This run uses the IHP SG13G2 PDK with a modified .lib file. The gates' delay, capacitance and power values were changed, so the results differ from those of the original IHP SG13G2. The other PDK files (.lef, .gds, wire RC) are unchanged.

## src/rtl/dds_pkg.sv

```systemverilog
// dds_pkg: shared constants, mode encodings and sweep FSM states for the DDS frequency path
package dds_pkg;
  localparam int CODE_W = 8;
  localparam int REF_HZ = 100000;
  localparam int ACC_SHIFT = 8;
  typedef enum logic [1:0] {
    MODE_MANUAL = 2'b00,
    MODE_SAW    = 2'b01,
    MODE_TRI    = 2'b10,
    MODE_HOLD   = 2'b11
  } mode_t;
  typedef enum logic [1:0] {IDLE, UP, DOWN} state_t;
endpackage

```

## src/rtl/freq_sweep_ctrl_if.sv

```systemverilog
// freq_sweep_ctrl_if: control inputs and frequency outputs of the sweep controller
interface freq_sweep_ctrl_if #(parameter int DWELL_W = 16);
  import dds_pkg::*;
  mode_t mode;
  logic sweep_en;
  logic key_up;
  logic key_dn;
  logic [CODE_W-1:0] start_code;
  logic [CODE_W-1:0] stop_code;
  logic [CODE_W-1:0] step;
  logic [DWELL_W-1:0] dwell;
  logic [CODE_W-1:0] freq_ctrl;
  logic freq_upd;
  logic busy;
  logic [31:0] freq_hz;
  logic hz_valid;
  modport master(
    output mode, sweep_en, key_up, key_dn, start_code, stop_code, step, dwell,
    input freq_ctrl, freq_upd, busy, freq_hz, hz_valid
  );
  modport slave(
    input mode, sweep_en, key_up, key_dn, start_code, stop_code, step, dwell,
    output freq_ctrl, freq_upd, busy, freq_hz, hz_valid
  );
endinterface

```

## src/rtl/freq_hz_calc.sv

```systemverilog
// freq_hz_calc: sequential shift-add of code*REF_HZ, result >> ACC_SHIFT, restartable by load
module freq_hz_calc import dds_pkg::*; (
  input  logic              clk_100kHz,
  input  logic              rst,
  input  logic              load,
  input  logic [CODE_W-1:0] code,
  output logic [31:0]       freq_hz,
  output logic              valid
);
  logic [31:0] acc;
  logic [31:0] mcand;
  logic [CODE_W-1:0] mplier;
  logic [3:0] cnt;
  logic run;
  // a load always wins so a result from an older code is never published
  always_ff @(posedge clk_100kHz)
    if (rst) begin
      acc <= '0;
      mcand <= '0;
      mplier <= '0;
      cnt <= '0;
      run <= 1'b0;
      freq_hz <= '0;
      valid <= 1'b1;
    end else if (load) begin
      acc <= '0;
      mcand <= 32'(REF_HZ);
      mplier <= code;
      cnt <= '0;
      run <= 1'b1;
      valid <= 1'b0;
    end else if (run) begin
      if (cnt == 4'(CODE_W)) begin
        freq_hz <= acc >> ACC_SHIFT;
        valid <= 1'b1;
        run <= 1'b0;
      end else begin
        acc <= acc + (mplier[0] ? mcand : '0);
        mcand <= mcand << 1;
        mplier <= mplier >> 1;
        cnt <= cnt + 4'd1;
      end
    end
endmodule

```

## src/rtl/freq_sweep_ctrl.sv

```systemverilog
// freq_sweep_ctrl: drives the DDS control word from keys, sawtooth or triangle sweeps
module freq_sweep_ctrl import dds_pkg::*; #(parameter int DWELL_W = 16) (
  input logic clk_100kHz,
  input logic rst,
  freq_sweep_ctrl_if.slave bus
);
  state_t state, state_nxt;
  mode_t mode_l;
  logic [CODE_W-1:0] ctrl, ctrl_nxt, start_l, stop_l, step_l, step_eff, up_code, dn_code;
  logic [DWELL_W-1:0] dwell_l, dwell_eff, cnt, cnt_nxt;
  logic [CODE_W:0] sum, diff;
  logic go, expire, abort, upd, upd_q;
  assign step_eff = bus.step == '0 ? CODE_W'(1) : bus.step;
  assign dwell_eff = bus.dwell == '0 ? DWELL_W'(1) : bus.dwell;
  assign go = state == IDLE && bus.sweep_en && (bus.mode == MODE_SAW || bus.mode == MODE_TRI);
  assign expire = cnt == dwell_l - DWELL_W'(1);
  assign abort = !bus.sweep_en || bus.mode != mode_l;
  // 9-bit arithmetic keeps the clamps free of wrap-around at both ends
  assign sum = {1'b0, ctrl} + {1'b0, step_l};
  assign diff = {1'b0, ctrl} - {1'b0, step_l};
  assign up_code = sum >= {1'b0, stop_l} ? stop_l : sum[CODE_W-1:0];
  assign dn_code = (diff[CODE_W] || diff[CODE_W-1:0] <= start_l) ? start_l : diff[CODE_W-1:0];
  always_comb begin
    state_nxt = state;
    ctrl_nxt = ctrl;
    cnt_nxt = cnt;
    if (state == IDLE) begin
      if (go) begin
        ctrl_nxt = bus.start_code;
        cnt_nxt = '0;
        state_nxt = bus.start_code < bus.stop_code ? UP : IDLE;
      end else if (bus.mode == MODE_MANUAL && bus.key_up != bus.key_dn)
        ctrl_nxt = bus.key_up ? (ctrl == '1 ? ctrl : ctrl + CODE_W'(1))
                              : (ctrl == '0 ? ctrl : ctrl - CODE_W'(1));
    end else if (abort)
      state_nxt = IDLE;
    else if (!expire)
      cnt_nxt = cnt + DWELL_W'(1);
    else begin
      cnt_nxt = '0;
      if (state == UP) begin
        ctrl_nxt = ctrl == stop_l ? start_l : up_code;
        state_nxt = (mode_l == MODE_TRI && up_code == stop_l) ? DOWN : UP;
      end else begin
        ctrl_nxt = dn_code;
        state_nxt = dn_code == start_l ? UP : DOWN;
      end
    end
  end
  assign upd = ctrl_nxt != ctrl;
  always_ff @(posedge clk_100kHz)
    if (rst) begin
      state <= IDLE;
      ctrl <= '0;
      cnt <= '0;
      upd_q <= 1'b0;
      mode_l <= MODE_MANUAL;
      start_l <= '0;
      stop_l <= '0;
      step_l <= '0;
      dwell_l <= '0;
    end else begin
      state <= state_nxt;
      ctrl <= ctrl_nxt;
      cnt <= cnt_nxt;
      upd_q <= upd;
      if (go) begin
        mode_l <= bus.mode;
        start_l <= bus.start_code;
        stop_l <= bus.stop_code;
        step_l <= step_eff;
        dwell_l <= dwell_eff;
      end
    end
  assign bus.freq_ctrl = ctrl;
  assign bus.freq_upd = upd_q;
  assign bus.busy = state != IDLE;
  // fed from the next-state word so the calculation starts on the same edge as freq_upd
  freq_hz_calc u_hz (
    .clk_100kHz(clk_100kHz),
    .rst(rst),
    .load(upd),
    .code(ctrl_nxt),
    .freq_hz(bus.freq_hz),
    .valid(bus.hz_valid)
  );
endmodule

```

## src/flat_wrapper.sv

```systemverilog
// flat-port wrapper written by rule: the top's interface ports become plain ports
module freq_sweep_ctrl_flat import dds_pkg::*;
#(parameter int DWELL_W = 16)
  (clk_100kHz, rst, bus_mode, bus_sweep_en, bus_key_up, bus_key_dn, bus_start_code, bus_stop_code, bus_step, bus_dwell, bus_freq_ctrl, bus_freq_upd, bus_busy, bus_freq_hz, bus_hz_valid);
  freq_sweep_ctrl_if #(.DWELL_W(DWELL_W)) bus_i ();
  input logic clk_100kHz;
  input logic rst;
  input wire logic [$bits(bus_i.mode)-1:0] bus_mode;
  input wire logic [$bits(bus_i.sweep_en)-1:0] bus_sweep_en;
  input wire logic [$bits(bus_i.key_up)-1:0] bus_key_up;
  input wire logic [$bits(bus_i.key_dn)-1:0] bus_key_dn;
  input wire logic [$bits(bus_i.start_code)-1:0] bus_start_code;
  input wire logic [$bits(bus_i.stop_code)-1:0] bus_stop_code;
  input wire logic [$bits(bus_i.step)-1:0] bus_step;
  input wire logic [$bits(bus_i.dwell)-1:0] bus_dwell;
  output wire logic [$bits(bus_i.freq_ctrl)-1:0] bus_freq_ctrl;
  output wire logic [$bits(bus_i.freq_upd)-1:0] bus_freq_upd;
  output wire logic [$bits(bus_i.busy)-1:0] bus_busy;
  output wire logic [$bits(bus_i.freq_hz)-1:0] bus_freq_hz;
  output wire logic [$bits(bus_i.hz_valid)-1:0] bus_hz_valid;
  assign bus_i.mode = bus_mode;
  assign bus_i.sweep_en = bus_sweep_en;
  assign bus_i.key_up = bus_key_up;
  assign bus_i.key_dn = bus_key_dn;
  assign bus_i.start_code = bus_start_code;
  assign bus_i.stop_code = bus_stop_code;
  assign bus_i.step = bus_step;
  assign bus_i.dwell = bus_dwell;
  assign bus_freq_ctrl = bus_i.freq_ctrl;
  assign bus_freq_upd = bus_i.freq_upd;
  assign bus_busy = bus_i.busy;
  assign bus_freq_hz = bus_i.freq_hz;
  assign bus_hz_valid = bus_i.hz_valid;
  freq_sweep_ctrl #(.DWELL_W(DWELL_W)) u_core (.clk_100kHz(clk_100kHz), .rst(rst), .bus(bus_i));
endmodule
```

## config.mk

```make
export PLATFORM = ihp-sg13g2
export DESIGN_NAME = freq_sweep_ctrl_flat
export DESIGN_NICKNAME = d
export VERILOG_FILES = /design/src/rtl/dds_pkg.sv /design/src/rtl/freq_sweep_ctrl_if.sv /design/src/rtl/freq_hz_calc.sv /design/src/rtl/freq_sweep_ctrl.sv /design/src/flat_wrapper.sv
export SDC_FILE = /design/constraint.sdc
export NUM_CORES = 1
export LEC_CHECK = 0
export ABC_AREA = 0
export BUFFER_PORTS_ARGS = -buffer_cell sg13g2_buf_2
export CORE_MARGIN = 20
export CORE_UTILIZATION = 45
export DETAILED_ROUTE_END_ITERATION = 8
export HOLD_SLACK_MARGIN = 0.02
export LIB_FILES = /design/modified/sg13g2_stdcell_typ_1p20V_25C.lib
export PLACE_DENSITY = 0.58
export SLEW_MARGIN = 5
export SYNTH_ARGS = -nofsm -noshare
export SYNTH_HDL_FRONTEND = slang
export SYNTH_SLANG_ARGS = --single-unit
```

## constraint.sdc

```tcl
create_clock -name clk_100kHz -period 3 [get_ports clk_100kHz]
set_clock_uncertainty 0.1 [all_clocks]
set_input_delay 0.6 -clock clk_100kHz [delete_from_list [all_inputs] [get_ports clk_100kHz]]
set_output_delay 0.6 -clock clk_100kHz [all_outputs]
set_load 0.1 [all_outputs]
```

## ihp-sg13g2_excerpts/config.mk

```make
# From ihp-sg13g2/config.mk (excerpt)
# The design's config.mk overrides what is set with ?=.
export DONT_USE_CELLS += \
sg13g2_lgcp_1 \
sg13g2_sighold \
sg13g2_slgcp_1 \
sg13g2_dfrbp_2
export IO_PLACER_V ?= Metal2
export IO_PLACER_H ?= Metal3
export CORE_MARGIN ?= 17.5
export PLACE_DENSITY ?= 0.65
export MIN_ROUTING_LAYER    ?= Metal2
export MAX_ROUTING_LAYER    ?= Metal5
```

## ihp-sg13g2_excerpts/tech.lef

```lef
# From ihp-sg13g2/lef/sg13g2_tech.lef (excerpt)
LAYER Metal1
  TYPE ROUTING ;
  DIRECTION HORIZONTAL ;
  PITCH 0.42 ;
  WIDTH 0.16 ;
END Metal1
LAYER Metal2
  TYPE ROUTING ;
  DIRECTION VERTICAL ;
  PITCH 0.48 ;
  WIDTH 0.20 ;
END Metal2
LAYER Metal3
  TYPE ROUTING ;
  DIRECTION HORIZONTAL ;
  PITCH 0.42 ;
  WIDTH 0.20 ;
END Metal3
LAYER Metal4
  TYPE ROUTING ;
  DIRECTION VERTICAL ;
  PITCH 0.48 ;
  WIDTH 0.20 ;
END Metal4
LAYER Metal5
  TYPE ROUTING ;
  DIRECTION HORIZONTAL ;
  PITCH 0.42 ;
  WIDTH 0.20 ;
END Metal5
# From ihp-sg13g2/lef/sg13g2_stdcell.lef (excerpt)
SITE CoreSite
  CLASS CORE ;
  SIZE 0.48 BY 3.78 ;
END CoreSite
```

## ihp-sg13g2_excerpts/setRC.tcl

```tcl
# From ihp-sg13g2/setRC.tcl (excerpt)
# kohm/um and pF/um, for estimates until the routed wires are extracted.
set_layer_rc -layer Metal2 -resistance 2.53519E-03 -capacitance 1.69121E-04
set_layer_rc -layer Metal3 -resistance 1.54329E-03 -capacitance 1.82832E-04
set_layer_rc -layer Metal4 -resistance 6.31424E-04 -capacitance 1.66454E-04
set_layer_rc -layer Metal5 -resistance 6.84051E-04 -capacitance 8.57431E-05
set_wire_rc -signal -resistance 2.07259E-03 -capacitance 1.73072E-04
set_wire_rc -clock -resistance 2.48603E-03 -capacitance 1.44812E-04
```

## ihp-sg13g2_excerpts/modified/cells.lib

```liberty
/* modified .lib: these are not the original PDK's values */
/* An excerpt, not the whole library; the values are the modified ones that the flow read. Cells:
   for some kinds of gate, the type with the most instances after synthesis (run 1). It also covers
   part of the worst setup path after layout (run 1). Some of that path's arcs have their delay
   table, with only the index points near the path's slews and loads. Where several tables fit an
   arc's edges, the slowest sets its delay; tables that set no delay on this path are left out. The
   other tables are samples, cut to their first index points. Everything else is left out. */
/* /design/modified/sg13g2_stdcell_typ_1p20V_25C.lib (modified) */
library (sg13g2_stdcell_typ_1p20V_25C) {
  delay_model : table_lookup;
  capacitive_load_unit (1,pf);
  leakage_power_unit : "1pW";
  time_unit : "1ns";
  voltage_unit : "1V";
  nom_voltage : 1.2;
  power_lut_template (POWER_7x7ds1) {
    variable_1 : input_transition_time;
    variable_2 : total_output_net_capacitance;
  }
  lu_table_template (TIMING_DELAY_7x7ds1) {
    variable_1 : input_net_transition;
    variable_2 : total_output_net_capacitance;
  }
  power_lut_template (passive_POWER_7x1ds1) {
    variable_1 : input_transition_time;
  }
  cell (sg13g2_a21oi_1) {
    area : 9.072;
    cell_leakage_power : 274.745;
    pin (Y) {
      direction : "output";
      function : "!((A1*A2)+B1)";
    }
    pin (A1) {
      direction : "input";
      capacitance : 0.00247141;
      rise_capacitance : 0.00244845;
      fall_capacitance : 0.00249437;
    }
    pin (A2) {
      direction : "input";
      capacitance : 0.00250058;
      rise_capacitance : 0.00253857;
      fall_capacitance : 0.00246259;
    }
    pin (B1) {
      direction : "input";
      capacitance : 0.0023602;
      rise_capacitance : 0.00241802;
      fall_capacitance : 0.00230239;
    }
  }
  cell (sg13g2_a221oi_1) {
    area : 14.5152;
    pin (Y) {
      direction : "output";
      function : "!((A1*A2)+(B1*B2)+C1)";
      timing () {
        related_pin : "A2";
        timing_sense : negative_unate;
        timing_type : combinational;
        when : "(A1 * B1 * !B2 * !C1)";
        cell_rise (TIMING_DELAY_7x7ds1) {
          index_1 ("0.0186, 0.0966, 0.174, 0.3294");
          index_2 ("0.001, 0.0234");
          values ( \
            "0.0771037, 0.206881", \
            "0.0967772, 0.227372", \
            "0.110142, 0.242594", \
            "0.130148, 0.2701" \
          );
        }
      }
    }
    pin (A1) {
      direction : "input";
      capacitance : 0.00243257;
      rise_capacitance : 0.00241182;
      fall_capacitance : 0.00245332;
    }
    pin (A2) {
      direction : "input";
      capacitance : 0.00246203;
      rise_capacitance : 0.00250162;
      fall_capacitance : 0.00242244;
    }
    pin (B1) {
      direction : "input";
      capacitance : 0.00239811;
      rise_capacitance : 0.00239129;
      fall_capacitance : 0.00240494;
    }
    pin (B2) {
      direction : "input";
      capacitance : 0.00247688;
      rise_capacitance : 0.0025299;
      fall_capacitance : 0.00242387;
    }
    pin (C1) {
      direction : "input";
      capacitance : 0.00234184;
      rise_capacitance : 0.00240536;
      fall_capacitance : 0.00227831;
    }
  }
  cell (sg13g2_and2_1) {
    area : 9.072;
    cell_leakage_power : 301.366;
    pin (X) {
      direction : "output";
      function : "(A*B)";
    }
    pin (A) {
      direction : "input";
      capacitance : 0.00205947;
      rise_capacitance : 0.00206094;
      fall_capacitance : 0.002058;
    }
    pin (B) {
      direction : "input";
      capacitance : 0.00205426;
      rise_capacitance : 0.0020975;
      fall_capacitance : 0.00201102;
    }
  }
  cell (sg13g2_and4_1) {
    area : 14.5152;
    pin (X) {
      direction : "output";
      function : "(A*B*C*D)";
      timing () {
        related_pin : "D";
        timing_sense : positive_unate;
        timing_type : combinational;
        cell_rise (TIMING_DELAY_7x7ds1) {
          index_1 ("0.0186, 0.0966");
          index_2 ("0.001, 0.0234");
          values ( \
            "0.0921815, 0.14686", \
            "0.110629, 0.16556" \
          );
        }
      }
    }
    pin (A) {
      direction : "input";
      capacitance : 0.00191951;
      rise_capacitance : 0.00190868;
      fall_capacitance : 0.00193034;
    }
    pin (B) {
      direction : "input";
      capacitance : 0.00202159;
      rise_capacitance : 0.00204951;
      fall_capacitance : 0.00199366;
    }
    pin (C) {
      direction : "input";
      capacitance : 0.00201786;
      rise_capacitance : 0.00205333;
      fall_capacitance : 0.0019824;
    }
    pin (D) {
      direction : "input";
      capacitance : 0.00202431;
      rise_capacitance : 0.00206742;
      fall_capacitance : 0.0019812;
    }
  }
  cell (sg13g2_buf_1) {
    area : 7.2576;
    cell_leakage_power : 187.539;
    pin (X) {
      direction : "output";
      function : "A";
      timing () {
        related_pin : "A";
        timing_sense : positive_unate;
        timing_type : combinational;
        cell_fall (TIMING_DELAY_7x7ds1) {
          index_1 ("0.0186, 0.0966");
          index_2 ("0.0234, 0.039, 0.0648");
          values ( \
            "0.0992597, 0.131352, 0.184155", \
            "0.130765, 0.162918, 0.215763" \
          );
        }
      }
      internal_power () {
        related_pin : "A";
        rise_power (POWER_7x7ds1) {
          index_1 ("0.0186, 0.0966, 0.174");
          index_2 ("0.001, 0.0234");
          values ( \
            "0.0084002, 0.0090029", \
            "0.00800128, 0.00849529", \
            "0.00805713, 0.00841953" \
          );
        }
      }
    }
    pin (A) {
      direction : "input";
      capacitance : 0.00187861;
      rise_capacitance : 0.00190297;
      fall_capacitance : 0.00185426;
    }
  }
  cell (sg13g2_dfrbpq_1) {
    area : 48.9888;
    cell_leakage_power : 566.673;
    pin (Q) {
      direction : "output";
      function : "IQ";
      timing () {
        related_pin : "CLK";
        timing_sense : non_unate;
        timing_type : rising_edge;
        cell_rise (TIMING_DELAY_7x7ds1) {
          index_1 ("0.0186, 0.0966");
          index_2 ("0.039, 0.0648");
          values ( \
            "0.211898, 0.269394", \
            "0.242507, 0.299717" \
          );
        }
      }
    }
    pin (CLK) {
      direction : "input";
      capacitance : 0.0026312;
      rise_capacitance : 0.00282088;
      fall_capacitance : 0.00240989;
      internal_power () {
        rise_power (passive_POWER_7x1ds1) {
          index_1 ("0.0186, 0.0966");
          values ( \
            "0.0115991, 0.0111935" \
          );
        }
      }
    }
    pin (D) {
      direction : "input";
      capacitance : 0.00134864;
      rise_capacitance : 0.00133905;
      fall_capacitance : 0.00135823;
    }
    pin (RESET_B) {
      direction : "input";
      capacitance : 0.00483233;
      rise_capacitance : 0.00484176;
      fall_capacitance : 0.00482446;
    }
    ff (IQ,IQN) {
      clear : "RESET_B'";
      clocked_on : "CLK";
      next_state : "D";
    }
  }
  cell (sg13g2_inv_1) {
    area : 5.4432;
    cell_leakage_power : 94.5048;
    pin (Y) {
      direction : "output";
      function : "!(A)";
      timing () {
        related_pin : "A";
        timing_sense : negative_unate;
        timing_type : combinational;
        cell_rise (TIMING_DELAY_7x7ds1) {
          index_1 ("0.0186, 0.0966");
          index_2 ("0.001, 0.0234, 0.039");
          values ( \
            "0.010488, 0.0432974, 0.0653499", \
            "0.020315, 0.0649633, 0.0878944" \
          );
        }
      }
    }
    pin (A) {
      direction : "input";
      capacitance : 0.00209324;
      rise_capacitance : 0.00213102;
      fall_capacitance : 0.00205547;
    }
  }
  cell (sg13g2_mux2_1) {
    area : 18.144;
    cell_leakage_power : 596.14;
    pin (X) {
      direction : "output";
      function : "(!S*A0)+(S*A1)";
      timing () {
        related_pin : "S";
        timing_sense : positive_unate;
        timing_type : combinational;
        when : "(!A0 * A1)";
        cell_rise (TIMING_DELAY_7x7ds1) {
          index_1 ("0.0186, 0.0966, 0.174");
          index_2 ("0.001, 0.0234, 0.039");
          values ( \
            "0.0703593, 0.130632, 0.168639", \
            "0.0986702, 0.159457, 0.197559", \
            "0.118942, 0.180691, 0.218872" \
          );
        }
      }
    }
    pin (A0) {
      direction : "input";
      capacitance : 0.00214102;
      rise_capacitance : 0.00217372;
      fall_capacitance : 0.00210832;
    }
    pin (A1) {
      direction : "input";
      capacitance : 0.00222115;
      rise_capacitance : 0.00225371;
      fall_capacitance : 0.00218859;
    }
    pin (S) {
      direction : "input";
      capacitance : 0.00388874;
      rise_capacitance : 0.00392437;
      fall_capacitance : 0.0038531;
    }
  }
  cell (sg13g2_nand2_1) {
    area : 7.2576;
    cell_leakage_power : 173.053;
    pin (Y) {
      direction : "output";
      function : "!(A*B)";
      internal_power () {
        related_pin : "B";
        rise_power (POWER_7x7ds1) {
          index_1 ("0.0186, 0.0966, 0.174");
          index_2 ("0.001, 0.0234, 0.039");
          values ( \
            "0.00224424, 0.00241398, 0.00238558", \
            "0.00206872, 0.00225736, 0.00226334", \
            "0.00220257, 0.00218641, 0.00222911" \
          );
        }
      }
    }
    pin (A) {
      direction : "input";
      capacitance : 0.0023376;
      rise_capacitance : 0.00237139;
      fall_capacitance : 0.00230382;
    }
    pin (B) {
      direction : "input";
      capacitance : 0.00241228;
      rise_capacitance : 0.00250778;
      fall_capacitance : 0.00231676;
    }
  }
  cell (sg13g2_nand3_1) {
    area : 9.072;
    pin (Y) {
      direction : "output";
      function : "!(A*B*C)";
      timing () {
        related_pin : "C";
        timing_sense : negative_unate;
        timing_type : combinational;
        cell_fall (TIMING_DELAY_7x7ds1) {
          index_1 ("0.0186, 0.0966");
          index_2 ("0.001, 0.0234, 0.039");
          values ( \
            "0.0388627, 0.130909, 0.194101", \
            "0.0563672, 0.152159, 0.21569" \
          );
        }
      }
    }
    pin (A) {
      direction : "input";
      capacitance : 0.00233261;
      rise_capacitance : 0.00236175;
      fall_capacitance : 0.00230348;
    }
    pin (B) {
      direction : "input";
      capacitance : 0.00243769;
      rise_capacitance : 0.00252308;
      fall_capacitance : 0.0023523;
    }
    pin (C) {
      direction : "input";
      capacitance : 0.00241313;
      rise_capacitance : 0.0025112;
      fall_capacitance : 0.00231505;
    }
  }
  cell (sg13g2_nor2_1) {
    area : 7.2576;
    cell_leakage_power : 170.822;
    pin (Y) {
      direction : "output";
      function : "!(A+B)";
      timing () {
        related_pin : "A";
        timing_sense : negative_unate;
        timing_type : combinational;
        cell_rise (TIMING_DELAY_7x7ds1) {
          index_1 ("0.0186, 0.0966");
          index_2 ("0.001, 0.0234, 0.039");
          values ( \
            "0.0226519, 0.0933752, 0.141856", \
            "0.0354297, 0.110182, 0.158825" \
          );
        }
      }
    }
    pin (A) {
      direction : "input";
      capacitance : 0.00240214;
      rise_capacitance : 0.00237962;
      fall_capacitance : 0.00242465;
    }
    pin (B) {
      direction : "input";
      capacitance : 0.00230606;
      rise_capacitance : 0.00236429;
      fall_capacitance : 0.00224782;
    }
  }
  cell (sg13g2_o21ai_1) {
    area : 9.072;
    cell_leakage_power : 145.636;
    pin (Y) {
      direction : "output";
      function : "!((A1+A2)*B1)";
      timing () {
        related_pin : "A2";
        timing_sense : negative_unate;
        timing_type : combinational;
        cell_rise (TIMING_DELAY_7x7ds1) {
          index_1 ("0.0186, 0.0966, 0.174");
          index_2 ("0.001, 0.0234");
          values ( \
            "0.0409387, 0.151455", \
            "0.0615282, 0.176394", \
            "0.0759794, 0.200757" \
          );
        }
      }
    }
    pin (A1) {
      direction : "input";
      capacitance : 0.0034727;
      rise_capacitance : 0.00356811;
      fall_capacitance : 0.00337729;
    }
    pin (A2) {
      direction : "input";
      capacitance : 0.00344082;
      rise_capacitance : 0.00363337;
      fall_capacitance : 0.00324827;
    }
    pin (B1) {
      direction : "input";
      capacitance : 0.00330592;
      rise_capacitance : 0.00339861;
      fall_capacitance : 0.00321323;
    }
  }
  cell (sg13g2_or2_1) {
    area : 9.072;
    cell_leakage_power : 214.854;
    pin (X) {
      direction : "output";
      function : "(A+B)";
      timing () {
        related_pin : "A";
        timing_sense : positive_unate;
        timing_type : combinational;
        cell_rise (TIMING_DELAY_7x7ds1) {
          index_1 ("0.0186, 0.0966");
          index_2 ("0.001, 0.0234, 0.039");
          values ( \
            "0.040584, 0.0880855, 0.119357", \
            "0.0673419, 0.11522, 0.14653" \
          );
        }
      }
    }
    pin (A) {
      direction : "input";
      capacitance : 0.00227125;
      rise_capacitance : 0.00226256;
      fall_capacitance : 0.00227993;
    }
    pin (B) {
      direction : "input";
      capacitance : 0.00211335;
      rise_capacitance : 0.00216104;
      fall_capacitance : 0.00206565;
    }
  }
  cell (sg13g2_tiehi) {
    area : 7.2576;
    cell_leakage_power : 83.0345;
    pin (L_HI) {
      direction : "output";
      function : "1";
    }
  }
  cell (sg13g2_xnor2_1) {
    area : 14.5152;
    cell_leakage_power : 364.214;
    pin (Y) {
      direction : "output";
      function : "!(A^B)";
      timing () {
        related_pin : "A";
        timing_sense : non_unate;
        timing_type : combinational;
        cell_rise (TIMING_DELAY_7x7ds1) {
          index_1 ("0.0186, 0.0966, 0.174");
          index_2 ("0.001, 0.0234, 0.039");
          values ( \
            "0.0484125, 0.165909, 0.245949", \
            "0.0729246, 0.194539, 0.274902", \
            "0.088152, 0.219267, 0.300324" \
          );
        }
      }
    }
    pin (A) {
      direction : "input";
      capacitance : 0.00387904;
      rise_capacitance : 0.00390194;
      fall_capacitance : 0.00385613;
    }
    pin (B) {
      direction : "input";
      capacitance : 0.00351093;
      rise_capacitance : 0.00352563;
      fall_capacitance : 0.00349624;
    }
  }
}
```

# results with the modified .lib
Use of the excerpt's cells after synthesis (run 1) --
Cells by type:
- nand2_1 | number 239, area 1734.6 sq um
- buf_1 | number 224, area 1625.7 sq um
- nor2_1 | number 169, area 1226.5 sq um
- dfrbpq_1 | number 161, area 7887.2 sq um
- a21oi_1 | number 159, area 1442.4 sq um
- o21ai_1 | number 129, area 1170.3 sq um
- xnor2_1 | number 74, area 1074.1 sq um
- inv_1 | number 55, area 299.4 sq um
- mux2_1 | number 53, area 961.6 sq um
- nand3_1 | number 53, area 480.8 sq um
- and2_1 | number 48, area 435.5 sq um
- a221oi_1 | number 35, area 508.0 sq um
- or2_1 | number 16, area 145.2 sq um
- and4_1 | number 4, area 58.1 sq um
- tiehi | number 1, area 7.3 sq um
- other types (25) | number 437, area 5062.4 sq um
- total | number 1857, area 24119.0 sq um

Worst setup path after layout (run 1), arc by arc --
With extracted wires. A load is pins plus wire; the timer also models wire resistance, so a delay can differ from the table's value at that load.
Launch: path kind register -> register, clock arrival at the launching flip-flop 0.3146 ns
Arcs:
- dfrbpq_1 | timing arc CLK->Q, edge in and out rise->rise, input wire delay 0.0000 ns, input slew 0.0259 ns, fanout 7, load capacitance 0.0391 pF, arc delay 0.2143 ns
- a22oi_1 | timing arc B1->Y, edge in and out rise->fall, input wire delay 0.0015 ns, input slew 0.1309 ns, fanout 3, load capacitance 0.0123 pF, arc delay 0.0834 ns
- o21ai_1 | timing arc A2->Y, edge in and out fall->rise, input wire delay 0.0002 ns, input slew 0.0663 ns, fanout 4, load capacitance 0.0170 pF, arc delay 0.1342 ns
- buf_1 | timing arc A->X, edge in and out rise->rise, input wire delay 0.0003 ns, input slew 0.1383 ns, fanout 6, load capacitance 0.0249 pF, arc delay 0.1516 ns
- a21oi_2 | timing arc A1->Y, edge in and out rise->fall, input wire delay 0.0004 ns, input slew 0.0994 ns, fanout 5, load capacitance 0.0201 pF, arc delay 0.0722 ns
- a221oi_1 | timing arc A2->Y, edge in and out fall->rise, input wire delay 0.0002 ns, input slew 0.0548 ns, fanout 2, load capacitance 0.0111 pF, arc delay 0.1451 ns
- xnor2_1 | timing arc A->Y, edge in and out rise->rise, input wire delay 0.0001 ns, input slew 0.1298 ns, fanout 5, load capacitance 0.0226 pF, arc delay 0.2006 ns
- a221oi_1 | timing arc B1->Y, edge in and out rise->fall, input wire delay 0.0004 ns, input slew 0.1899 ns, fanout 1, load capacitance 0.0033 pF, arc delay 0.0736 ns
- a22oi_1 | timing arc B1->Y, edge in and out fall->rise, input wire delay 0.0000 ns, input slew 0.0583 ns, fanout 5, load capacitance 0.0256 pF, arc delay 0.1430 ns
- nand3_1 | timing arc B->Y, edge in and out rise->fall, input wire delay 0.0006 ns, input slew 0.1581 ns, fanout 4, load capacitance 0.0201 pF, arc delay 0.1530 ns
- a221oi_1 | timing arc A2->Y, edge in and out fall->rise, input wire delay 0.0001 ns, input slew 0.1324 ns, fanout 1, load capacitance 0.0074 pF, arc delay 0.1404 ns
- a21o_2 | timing arc B1->X, edge in and out rise->rise, input wire delay 0.0001 ns, input slew 0.1034 ns, fanout 2, load capacitance 0.0122 pF, arc delay 0.0733 ns
- mux2_1 | timing arc S->X, edge in and out rise->rise, input wire delay 0.0002 ns, input slew 0.0277 ns, fanout 1, load capacitance 0.0038 pF, arc delay 0.0811 ns
- and4_1 | timing arc D->X, edge in and out rise->rise, input wire delay 0.0000 ns, input slew 0.0297 ns, fanout 4, load capacitance 0.0184 pF, arc delay 0.1371 ns
- nand3_1 | timing arc C->Y, edge in and out rise->fall, input wire delay 0.0003 ns, input slew 0.0644 ns, fanout 8, load capacitance 0.0355 pF, arc delay 0.1924 ns
- buf_2 | timing arc A->X, edge in and out fall->fall, input wire delay 0.0003 ns, input slew 0.2080 ns, fanout 8, load capacitance 0.0361 pF, arc delay 0.1640 ns
- buf_1 | timing arc A->X, edge in and out fall->fall, input wire delay 0.0008 ns, input slew 0.0660 ns, fanout 8, load capacitance 0.0334 pF, arc delay 0.1389 ns
- a21oi_1 | timing arc B1->Y, edge in and out fall->rise, input wire delay 0.0002 ns, input slew 0.1004 ns, fanout 1, load capacitance 0.0030 pF, arc delay 0.0553 ns
At the end point: arrival time 2.6739 ns, data required time 3.1158 ns, setup slack 0.4418 ns

# results with the modified .lib
==> results of run 1 <==
## routing by layer
layer / wire (µm) / vias up
Metal1: - / 6377
Metal2: 25400 / 5594
Metal3: 24700 / 362
Metal4: 2210 / 6
Metal5: 62 / -
## power by group
group,internal [mW],switching (mW)
combinational,0.538,0.810
clock,2.34,0.711
sequential,3.19,0.0762
total,6.06,1.60
## kinds of logic after synthesis
kind of cell / Yosys count / share of synthesized area, %
AO/OA/AOI/OAI: 396 / 16.5
XOR/XNOR: 101 / 6.08
buffers and inverters: 337 / 12.0
flip-flops: 161 / 32.7
multiplexers: 53 / 3.99
other: 2 / 0.0602
AND/OR/NAND/NOR: 807 / 28.7
## stage by stage
stage | setup WS [ps] | utilization (%)
after detailed placement | 329 | 46.4
after CTS | 505 | 49.3
after global placement | 344 | 46.4
final | 442 | 49.3
after floorplan | 587 | -
after global routing | 253 | 49.3
## cell type report
| cell class | instances | share of cell area [%] |
|---|---|---|
| multi-input cells | 1357 | 51.5 |
| tie cells | 169 | 4.74 |
| clock buffers | 50 | 5.87 |
| flip-flops and latches | 161 | 30.5 |
| repair buffers | 200 | 6.19 |
| inverters | 56 | 1.19 |
## worst paths after layout
kind	start	slack, ps	end
worst max-delay path	u_core.bus.freq_ctrl[0]	440	u_core.u_hz.mcand[29]
worst min-delay path	u_core.u_hz.mcand[30]	120	u_core.u_hz.mcand[31]
worst max register to register	u_core.bus.freq_ctrl[0]	440	u_core.u_hz.mcand[29]
worst min register to register	u_core.u_hz.mcand[30]	120	u_core.u_hz.mcand[31]
## placed cells by master, fill, tap and decap left out, drive strengths merged
master	instances
tiehi	161
buf	250
dfrbpq	161
nor2b	88
or4	14
mux2	53
nand4	23
nand3	53
xnor2	74
a21o	26
o21ai	129
inv	56
xor2	27
or2	17
a22oi	43
nand2	240
and4	4
nand2b	39
nor3	48
and3	17
nor4	26
nor2	170
nand3b	14
a21oi	163
a221oi	35
tielo	8
and2	48
or3	6
## registers in the layout, summed over array words and instances, names as in the netlist
name	count
u_core.bus.freq_upd	1
u_core.mode_l	2
u_core.start_l	8
u_core.u_hz.cnt	4
u_core.u_hz.mcand	27
u_core.step_l	8
u_core.u_hz.acc	27
u_core.stop_l	8
u_core.state	2
u_core.u_hz.valid	1
u_core.u_hz.run	1
u_core.u_hz.freq_hz	24
u_core.u_hz.mplier	8
u_core.bus.freq_ctrl	8
u_core.cnt	16
u_core.dwell_l	16
## worst max-delay path, stage by stage (launching register included)
cell	delay, ps
dfrbpq_1	210
a22oi_1	80
o21ai_1	130
buf_1	150
a21oi_2	70
a221oi_1	150
xnor2_1	200
a221oi_1	70
a22oi_1	140
nand3_1	150
a221oi_1	140
a21o_2	70
mux2_1	80
and4_1	140
nand3_1	190
buf_2	160
buf_1	140
a21oi_1	60
==> key figures, run 1 <==
Routing
  • WL per Instance: 26.3 µm
  • First-pass iteration count of the detailed router: 4
  • Via density: 6.19
  • Routed WL: 52,300 µm
  • DR iter-0 viols: 617
  • DRC viols: 0
  • Vias: 12,300
  • Routed Antenna Nets: 0

Synth
  • Seq/Total Area, Yosys: 32.7%
  • Yosys warns: 1
  • Syn Area/Cell: 13.0 µm²
  • Synth top cells by count: nand2_1, buf_1, nor2_1
  • Mapped Area: 24,100 µm²
  • Mapped Cells: 1,857
  • Top cells by area, synth: dfrbpq_1, nand2_1, buf_1
  • FF+latch count, synth: 161
  • Synth area leader: dfrbpq_1
  • Yosys top cell area share: 32.7%
  • Top_reg_cell synth: dfrbpq_1
  • Unique cell type count in the Yosys netlist: 40
  • Most frequent cell after synthesis: nand2_1

Layout
  • FILL cells: 3,240
  • Non-Filler Instances: 1,993
  • Syn-to-layout area delta: 7.24%
  • Share of cells above drive strength 1: 7.23%
  • Diodes inserted: 0
  • Layout Nets: 2,041
  • Multi-input logic area: 13,300 µm²
  • Register area: 7890 µm²
  • Final instance area: 25,900 µm²

Global routing
  • Metal2 Usage GRT: 21.7%
  • Pin count of the biggest net entering global routing: 17
  • Vias in the first global route: 12,400
  • Total global routing overflow: 0
  • Global-route wire length before repair: 81,100 µm
  • GRT Total Usage: 9.28%
  • Metal3 GRT Util: 15.8%
  • Initial antenna violation count: 0
  • GRT busiest layer: Metal2
  • Metal4 usage: 0.223%

STA
  • Unrepaired setup endpoints after global routing: no
  • Period utilization: 85.3%
  • Slew margin rel.: 82.9%
  • Pins over their fanout limit: 1
  • Max Fclk: 391 MHz
  • Setup violations, final: 0
  • Final setup TNS: 0 ps
  • Hold slack final: 116 ps
  • Slew Viols, Final: 0
  • Fin. Hold Viols: 0
  • Worst Max-Slew Pin Slew: 428 ps
  • Tmin final: 2560 ps

Floorplanning
  • Row count: 60
  • Full die area: 73,700 µm²
  • Die Span Y: 272 µm
  • Initial Util: 46.0%
  • Ports: 90
  • Core ar.: 52,500 µm²
  • Die W: 272 µm
  • Tapcell Cnt: 0

Power and ir drop
  • VDD IR max: 14.8 mV
  • Leakage: 2590 nW
  • Tot Pwr: 7.66 mW
  • Power per cell area: 296 nW/µm²

CTS
  • Clock Latency Late Sink: 320 ps
  • CTS Buffer Depth: 3
  • Clk slew on worst S/H paths: 30 ps
  • PostCTS Resize Cnt: 0
  • Htree depth: 5
  • Cts hold-fix bufs: 0
  • Clk sinks: 161
  • CTS root buffer: buf_8
  • CTS tree: built
  • CTS Buf Count: 49
  • Post-CTS setup buffer count: 0

Place
  • Placed cells: 1,943
  • Port bufs: 81
  • Dpl hpwl: 41,300 µm
  • DP Area: 24,300 µm²
  • GP Congestion: 0.527

Worst setup path
  • Critical path endpoint category: flop
  • Crit path kind: flop to flop
  • R2R depth: 17
  • Arrival time of the worst setup path: 2670 ps
  • Worst EP required: 3120 ps
  • Startpoint types: flop
  • Worst-path fanout max: 8

Outcome
  • Failing checks: fanout limit
  • Status: complete, but fails checks

Min path
  • Worst hold stages: 2
  • Worst min path class: flop to flop

Job
  • Max Cap Viol: 0
No activity file was read; power rests on OpenSTA's default activity.
==> inputs of run 2 (changes only) <==
--- a/config.mk
+++ b/config.mk
@@ -7,7 +7,6 @@
 export LEC_CHECK = 0
 export ABC_AREA = 0
 export BUFFER_PORTS_ARGS = -buffer_cell sg13g2_buf_2
-export CORE_MARGIN = 20
 export CORE_UTILIZATION = 45
 export DETAILED_ROUTE_END_ITERATION = 8
 export HOLD_SLACK_MARGIN = 0.02
# results with the modified .lib
==> run 2 against run 1 <==
  * The flow still finishes with violations (fanout limit)
  * Flip-flop and latch count stayed put
  * Final area hardly changed
  * Combinational power hardly changed
  * First-iteration DRC count is 28% higher
  * Total power hardly changed
  * Fmax is 1.3% higher
  * Setup slack better by 33 ps
  * Die area is 3.6% lower
  * Critical path type unchanged
  * Largest power group unchanged
==> key figures, run 2 (same netlist as run 1, synthesis figures left out) <==
Worst setup path
  • FF-to-FF setup slack: 480 ps (was 440 ps)
  • Critical path endpoint category: flop (unchanged)
  • Crit path kind: flop to flop (unchanged)
  • Worst-path fanout max: 8 (unchanged)
  • R2R depth: 16 (was 17)
  • Arrival time of the worst setup path: 2650 ps (was 2670 ps)
  • Critical R2R Launch: u_core.bus.freq_ctrl[0] (unchanged)
  • Reg-to-Reg End: u_core.u_hz.freq_hz[22] (was u_core.u_hz.mcand[29])
  • Startpoint types: flop (unchanged)
  • Worst EP required: 3120 ps (about the same)

Outcome
  • Failing checks: fanout limit (unchanged)
  • Status: complete, but fails checks (unchanged)

Min path
  • Worst hold stages: 2 (unchanged)
  • Hold path startpoint: u_core.step_l[6] (was u_core.u_hz.mcand[30])
  • Hold EP: u_core.step_l[6] (was u_core.u_hz.mcand[31])
  • Worst min path class: flop to flop (unchanged)

Routing
  • Routed Antenna Nets: 0 (unchanged)
  • Routed WL: 51,800 µm (was 52,300 µm)
  • Metal3 routed WL: 24,400 µm (was 24,700 µm)
  • Metal4 WL: 2170 µm (was 2210 µm)
  • DRC viols: 0 (unchanged)
  • WL per Instance: 26.0 µm (was 26.3 µm)
  • DR iter-0 viols: 792 (was 617)
  • First-pass iteration count of the detailed router: 6 (was 4)
  • Vias: 12,400 (was 12,300)
  • Metal2 WL: 25,200 µm (was 25,400 µm)
  • Via density: 6.22 (was 6.19)

Layout
  • Final instance area: 25,900 µm² (about the same)
  • Most frequent cells in the layout: nand2_1, nor2_1, dfrbpq_1, tiehi, a21oi_1 (unchanged)
  • Most common cell after layout, fill and taps aside: nand2_1 (unchanged)
  • Syn-to-layout area delta: 7.33% (was 7.24%)
  • Biggest regs: u_core.u_hz.acc x27, u_core.u_hz.mcand x27, u_core.u_hz.freq_hz x24 (unchanged)
  • Diodes inserted: 0 (unchanged)
  • Share of cells above drive strength 1: 7.21% (was 7.23%)
  • Layout Nets: 2,044 (was 2,041)

STA
  • Fin. Hold Viols: 0 (unchanged)
  • Slew Viols, Final: 0 (unchanged)
  • Final setup TNS: 0 ps (unchanged)
  • Pins over their fanout limit: 1 (unchanged)
  • Tmin final: 2520 ps (was 2560 ps)
  • Unrepaired setup endpoints after global routing: no (unchanged)
  • Max Fclk: 396 MHz (was 391 MHz)
  • Setup violations, final: 0 (unchanged)
  • Worst Max-Slew Pin Slew: 296 ps (was 428 ps)
  • Period utilization: 84.2% (was 85.3%)
  • Slew margin rel.: 88.2% (was 82.9%)

Floorplanning
  • Core ar.: 52,400 µm² (was 52,500 µm²)
  • Die W: 267 µm (was 272 µm)
  • Tapcell Cnt: 0 (unchanged)
  • Full die area: 71,000 µm² (was 73,700 µm²)
  • Ports: 90 (unchanged)
  • Row count: 60 (unchanged)
  • Initial Util: 46.1% (was 46.0%)
  • Die Span Y: 267 µm (was 272 µm)

CTS
  • CTS root buffer: buf_8 (unchanged)
  • Post-CTS setup buffer count: 0 (unchanged)
  • CTS Buffer Depth: 3 (unchanged)
  • Clk slew on worst S/H paths: 30 ps (about the same)
  • Clock Latency Late Sink: 320 ps (about the same)
  • CTS tree: built (unchanged)
  • Clk sinks: 161 (unchanged)
  • CTS Buf Count: 49 (unchanged)
  • PostCTS Resize Cnt: 0 (unchanged)
  • Htree depth: 5 (unchanged)
  • Cts hold-fix bufs: 0 (unchanged)

Global routing
  • Initial antenna violation count: 0 (unchanged)
  • Metal4 usage: 0.126% (was 0.223%)
  • GRT Total Usage: 9.40% (was 9.28%)
  • Total global routing overflow: 0 (unchanged)
  • Pin count of the biggest net entering global routing: 17 (unchanged)
  • Metal3 GRT Util: 16.0% (was 15.8%)
  • Metal2 Usage GRT: 22.0% (was 21.7%)
  • Global-route wire length before repair: 80,400 µm (was 81,100 µm)
  • Vias in the first global route: 12,400 (about the same)
  • GRT busiest layer: Metal2 (unchanged)

Power and ir drop
  • Power per cell area: 296 nW/µm² (about the same)
  • Leakage: 2580 nW (was 2590 nW)
  • VDD IR max: 9.36 mV (was 14.8 mV)

Job
  • Max Cap Viol: 0 (unchanged)

Place
  • Port bufs: 81 (unchanged)
  • GP Congestion: 0.501 (was 0.527)
  • Dpl hpwl: 40,800 µm (was 41,300 µm)
  • DP Area: 24,400 µm² (was 24,300 µm²)
run 2: cell count changes in the layout (fill, tap and decap cells not counted):
cell / before / now
buf_1: 118 / 121
run 2: final cells by class:
type	count	area [µm²]
Inverter	56	307
Sequential cell	161	7890
Timing Repair Buffer	203	1620
Tie cell	169	1230
Multi-Input combinational cell	1357	13300
Fill cell	3214	26500
Clock buffer	50	1520
run 2: critical path, cell delays in order, from the launching register on:
cell,delay [ps]
dfrbpq_1,200
a22oi_1,130
o21ai_1,80
buf_1,120
a221oi_1,190
or2_2,110
xnor2_1,170
a221oi_1,80
a22oi_1,140
nand3_1,160
a221oi_1,120
a21o_2,70
mux2_1,80
and4_1,140
and3_2,180
buf_1,200
mux2_1,170
run 2: how the worst max path moves through the flow:
stage	startpoint	to	slack, ps	depth (start not counted)
2_1_floorplan	u_core.bus.freq_ctrl[0]	u_core.u_hz.freq_hz[10]	590	24
3_3_place_gp	bus_key_up	u_core.u_hz.freq_hz[22]	520	17
3_5_place_dp	bus_key_up	u_core.u_hz.freq_hz[18]	470	17
4_1_cts	u_core.bus.freq_ctrl[1]	u_core.u_hz.freq_hz[22]	520	16
5_1_grt	u_core.bus.freq_ctrl[1]	u_core.u_hz.freq_hz[20]	330	16
6_report	u_core.bus.freq_ctrl[0]	u_core.u_hz.freq_hz[22]	480	16
run 2: report_power, final:
group	switching [mW]	total, mW	internal (mW)
clock	0.710	3.05	2.34
combinational	0.808	1.35	0.539
sequential	0.0756	3.26	3.19
total	1.59	7.66	6.06
run 2: through the flow:
step                      worst slack, ps  hold WS (ps)  total power [mW]  util (%)  std cells
after floorplan                       587          97.8              4.47         -       2024
after global placement                517           106              4.60      46.5       1946
after CTS                             524           114              7.67      49.4       1996
after detailed placement              470           108              4.60      46.5       1946
after global routing                  328           122              7.94      49.4       1996
final                                 475           113              7.66      49.4       1996
run 2: per-layer routing:
metal   part of all wire [%]  vias to the layer above
Metal1                     -                     6380
Metal2                    49                     5655
Metal4                   4.2                        8
Metal3                    47                      376
Metal5                  0.11                        -
==> inputs of run 3 (changes only) <==
--- a/config.mk
+++ b/config.mk
@@ -5,13 +5,13 @@
 export SDC_FILE = /design/constraint.sdc
 export NUM_CORES = 1
 export LEC_CHECK = 0
-export ABC_AREA = 0
+export ABC_AREA = 1
 export BUFFER_PORTS_ARGS = -buffer_cell sg13g2_buf_2
 export CORE_UTILIZATION = 45
 export DETAILED_ROUTE_END_ITERATION = 8
 export HOLD_SLACK_MARGIN = 0.02
 export LIB_FILES = /design/modified/sg13g2_stdcell_typ_1p20V_25C.lib
-export PLACE_DENSITY = 0.58
+export PLACE_DENSITY = 0.59
 export SLEW_MARGIN = 5
 export SYNTH_ARGS = -nofsm -noshare
 export SYNTH_HDL_FRONTEND = slang
==> constraint.sdc (replaced) <==
create_clock -name clk_100kHz -period 2.4 [get_ports clk_100kHz]
set_clock_uncertainty 0.1 [all_clocks]
set_input_delay 0.48 -clock clk_100kHz [delete_from_list [all_inputs] [get_ports clk_100kHz]]
set_output_delay 0.48 -clock clk_100kHz [all_outputs]
set_load 0.1 [all_outputs]
# results with the modified .lib
==> run 3 against run 2 <==
  * The flow still finishes with violations (fanout limit)
  * Synthesized area shrank 15%
  * Total power grew 27%
  * Global-route usage is 0.10 points lower
  * Flip-flop and latch count unchanged
  * Register-to-register slack worse by 230 ps
  * Fmax increased by 17%
  * Critical endpoint is now u_core.u_hz.freq_hz[20]
==> key figures, run 3 <==
Outcome
  • Status: complete, but fails checks (unchanged)
  • Failing checks: fanout limit (unchanged)

Place
  • Dpl hpwl: 34,300 µm (was 40,800 µm)
  • Port bufs: 81 (unchanged)
  • Placed cells: 1,939 (was 1,946)
  • GP Congestion: 0.478 (was 0.501)

Global routing
  • Global-route wire length before repair: 69,100 µm (was 80,400 µm)
  • GRT Total Usage: 9.30% (was 9.40%)
  • Initial antenna violation count: 0 (unchanged)
  • Total global routing overflow: 0 (unchanged)
  • Pin count of the biggest net entering global routing: 17 (unchanged)
  • Vias in the first global route: 11,000 (was 12,400)

Layout
  • FILL cells: 2,742 (was 3,214)
  • Biggest regs: u_core.u_hz.acc x27, u_core.u_hz.mcand x27, u_core.u_hz.freq_hz x24 (unchanged)
  • Share of cells above drive strength 1: 10.1% (was 7.21%)
  • Register area: 7890 µm² (unchanged)
  • Syn-to-layout area delta: 16.1% (was 7.33%)
  • Layout Nets: 2,037 (was 2,044)
  • Most common cell after layout, fill and taps aside: nor2_1 (was nand2_1)
  • Diodes inserted: 0 (unchanged)
  • Multi-input logic area: 10,700 µm² (was 13,300 µm²)
  • Non-Filler Instances: 1,989 (was 1,996)
  • Most frequent cells in the layout: nor2_1, nor3_1, inv_1, dfrbpq_1, tiehi (was nand2_1, nor2_1, dfrbpq_1, tiehi, a21oi_1)

Synth
  • Yosys top cell area share: 38.3% (was 32.7%)
  • Post-synthesis xor/xnor area fraction: 1.69% (was 6.08%)
  • Mux contribution to synthesized area: 0% (was 3.99%)
  • Synth top cells by count: nor2_1, nor3_1, inv_1 (was nand2_1, buf_1, nor2_1)
  • Top_reg_cell synth: dfrbpq_1 (unchanged)
  • Main combinational cell family by area after synthesis: simple AND/OR/NAND/NOR gates (unchanged)
  • FF+latch count, synth: 161 (unchanged)
  • Unique cell type count in the Yosys netlist: 34 (was 40)
  • Mapped Area: 20,600 µm² (was 24,100 µm²)
  • Yosys warns: 1 (unchanged)
  • Syn Area/Cell: 12.2 µm² (was 13.0 µm²)
  • Synth area leader: dfrbpq_1 (unchanged)
  • Seq/Total Area, Yosys: 38.3% (was 32.7%)
  • Mapped Cells: 1,683 (was 1,857)
  • Compound-gate portion of the synthesized area: 7.39% (was 16.5%)
  • Most frequent cell after synthesis: nor2_1 (was nand2_1)
  • Top cells by area, synth: dfrbpq_1, nor2_1, nor3_1 (was dfrbpq_1, nand2_1, buf_1)
  • Simple-Gate Fraction of Synth Area: 43.1% (was 28.7%)

Worst setup path
  • Critical R2R Launch: u_core.dwell_l[1] (was u_core.bus.freq_ctrl[0])
  • Worst path bufs/invs: 5 (was 2)
  • Slowest-stage cell, CP: buf_1 (was dfrbpq_1)
  • Worst EP required: 2520 ps (was 3120 ps)
  • R2R depth: 23 (was 16)
  • Worst setup path startpoint: u_core.dwell_l[1] (was u_core.bus.freq_ctrl[0])
  • FF-to-FF setup slack: 250 ps (was 480 ps)
  • Family with the most delay on the worst path: simple AND/OR/NAND/NOR gates (was compound AO/OA/AOI/OAI gates)
  • Crit path kind: flop to flop (unchanged)
  • Worst-path fanout max: 8 (unchanged)
  • Crit-path cells: nor3_2, nand2_2, nor4_2, nand2_2, nor4_2, inv_2, nor3_2, nand2_2, nor2_2, xnor2_1, nor2_1, nand3_1, buf_1, a21oi_1, nor2b_1, nor3_1, nor2_1, nand3_1, buf_1, buf_2, buf_1, nor4_1, nor3_2 (was a22oi_1, o21ai_1, buf_1, a221oi_1, or2_2, xnor2_1, a221oi_1, a22oi_1, nand3_1, a221oi_1, a21o_2, mux2_1, and4_1, and3_2, buf_1, mux2_1)
  • Slowest stage delay, CP: 190 ps (was 200 ps)
  • Startpoint types: flop (unchanged)
  • Reg-to-Reg End: u_core.u_hz.freq_hz[20] (was u_core.u_hz.freq_hz[22])
  • Critical path endpoint category: flop (unchanged)
  • Arrival time of the worst setup path: 2270 ps (was 2650 ps)

CTS
  • Clk sinks: 161 (unchanged)
  • PostCTS Resize Cnt: 0 (unchanged)
  • Clock Latency Late Sink: 310 ps (was 320 ps)
  • CTS tree: built (unchanged)
  • Clk slew on worst S/H paths: 20 ps (was 30 ps)
  • Post-CTS setup buffer count: 0 (unchanged)
  • CTS root buffer: buf_8 (unchanged)
  • CTS Buffer Depth: 3 (unchanged)
  • Htree depth: 5 (unchanged)
  • Cts hold-fix bufs: 0 (unchanged)
  • CTS Buf Count: 49 (unchanged)

Power and ir drop
  • Sw Share: 20.5% (was 20.8%)
  • Internal Power: 7.74 mW (was 6.06 mW)
  • Power per cell area: 407 nW/µm² (was 296 nW/µm²)
  • Proportion of power drawn by flip-flops and latches: 42.5% (was 42.6%)
  • VDD IR max: 12.5 mV (was 9.36 mV)
  • Comb power frac: 18.9% (was 17.6%)
  • Clock share of power: 38.7% (was 39.8%)
  • Tot Pwr: 9.74 mW (was 7.66 mW)
  • Leakage: 2090 nW (was 2580 nW)
  • Switching pwr: 1.99 mW (was 1.59 mW)

STA
  • Unrepaired setup endpoints after global routing: no (unchanged)
  • Slew margin rel.: 88.9% (was 88.2%)
  • Tmin final: 2150 ps (was 2520 ps)
  • Final setup TNS: 0 ps (unchanged)
  • Max Fclk: 465 MHz (was 396 MHz)
  • Pins over their fanout limit: 1 (unchanged)
  • Worst Max-Slew Pin Slew: 279 ps (was 296 ps)
  • Period utilization: 89.7% (was 84.2%)
  • Setup violations, final: 0 (unchanged)
  • Fin. Hold Viols: 0 (unchanged)
  • Slew Viols, Final: 0 (unchanged)

Routing
  • Via density: 5.52 (was 6.22)
  • WL per Instance: 21.5 µm (was 26.0 µm)
  • First-pass iteration count of the detailed router: 4 (was 6)
  • Vias: 11,000 (was 12,400)
  • DRC viols: 0 (unchanged)
  • DR iter-0 viols: 609 (was 792)
  • Routed Antenna Nets: 0 (unchanged)
  • Routed WL: 42,700 µm (was 51,800 µm)

Floorplanning
  • Tapcell Cnt: 0 (unchanged)
  • Die W: 249 µm (was 267 µm)
  • Ports: 90 (unchanged)
  • Row count: 56 (was 60)
  • Full die area: 62,000 µm² (was 71,000 µm²)
  • Core ar.: 45,200 µm² (was 52,400 µm²)
  • Initial Util: 45.5% (was 46.1%)
  • Die Span Y: 249 µm (was 267 µm)

Min path
  • Hold path startpoint: u_core.u_hz.freq_hz[1] (was u_core.step_l[6])
  • Worst hold stages: 2 (unchanged)
  • Worst min path class: flop to flop (unchanged)
  • Hold EP: u_core.u_hz.freq_hz[1] (was u_core.step_l[6])

Job
  • Max Cap Viol: 0 (unchanged)
-- run 3: cell count changes after synthesis, sizes merged, moves of 109 or more --
cell	before	now
nor2	170	533
buf	281	95
nor3	48	221
nand2	240	82
inv	56	192
o21ai	129	20
-- run 3: metal layers --
metal	vias to the layer above	wire, µm	global-route usage (%)
Metal1	5969	-	-
Metal2	4829	24000	23.9
Metal3	180	17500	14.1
Metal4	0	1180	0.309
Metal5	-	0	0
-- run 3: kinds of logic (layout without fill, tap and decap cells) --
group / after synthesis / after routing
AO/OA/AOI/OAI: 161 / 161
other: 2 / 169
flip-flops: 161 / 161
buffers and inverters: 287 / 426
XOR/XNOR: 24 / 24
AND/OR/NAND/NOR: 1048 / 1048
-- run 3: final cells by class --
type | count | share of cell area (%)
clock buffers | 50 | 6.35
repair buffers | 184 | 6.23
flip-flops and latches | 161 | 33.0
tie cells | 169 | 5.13
inverters | 192 | 4.39
multi-input cells | 1233 | 44.9
-- run 3: worst max path at each step --
stage	slack, ps	cells after the start	to
after floorplan	480	31	u_core.u_hz.freq_hz[14]
after global placement	310	23	u_core.u_hz.freq_hz[23]
after detailed placement	280	23	u_core.u_hz.freq_hz[20]
after CTS	250	23	u_core.u_hz.freq_hz[16]
after global routing	40	23	u_core.u_hz.freq_hz[18]
final	250	23	u_core.u_hz.freq_hz[20]
-- run 3: through the flow --
stage	util, %	setup slack, ps	instance area, µm²	hold WS, ps
2_1_floorplan	-	482	21800	91.6
3_3_place_gp	49.5	306	22400	99.1
3_5_place_dp	49.5	276	22400	102
4_1_cts	52.9	253	23900	108
5_1_grt	52.9	36.3	23900	114
6_report	52.9	248	23900	106
-- run 3: power by group through the flow --
stage	combinational, mW	sequential [mW]	clock, mW
5_1_grt	2.06	4.15	3.96
3_5_place_dp	1.82	4.16	0
2_1_floorplan	1.43	4.18	0
6_report	1.84	4.13	3.77
3_3_place_gp	1.80	4.16	0
4_1_cts	1.83	4.13	3.83
-- run 3: worst reg2reg max path, stage delays in order (launching register included) --
cell	delay [ps]
dfrbpq_1	160
nor3_2	80
nand2_2	50
nor4_2	90
nand2_2	70
nor4_2	80
inv_2	30
nor3_2	60
nand2_2	50
nor2_2	40
xnor2_1	70
nor2_1	40
nand3_1	160
buf_1	190
a21oi_1	60
nor2b_1	70
nor3_1	20
nor2_1	40
nand3_1	90
buf_1	130
buf_2	110
buf_1	130
nor4_1	100
nor3_2	30
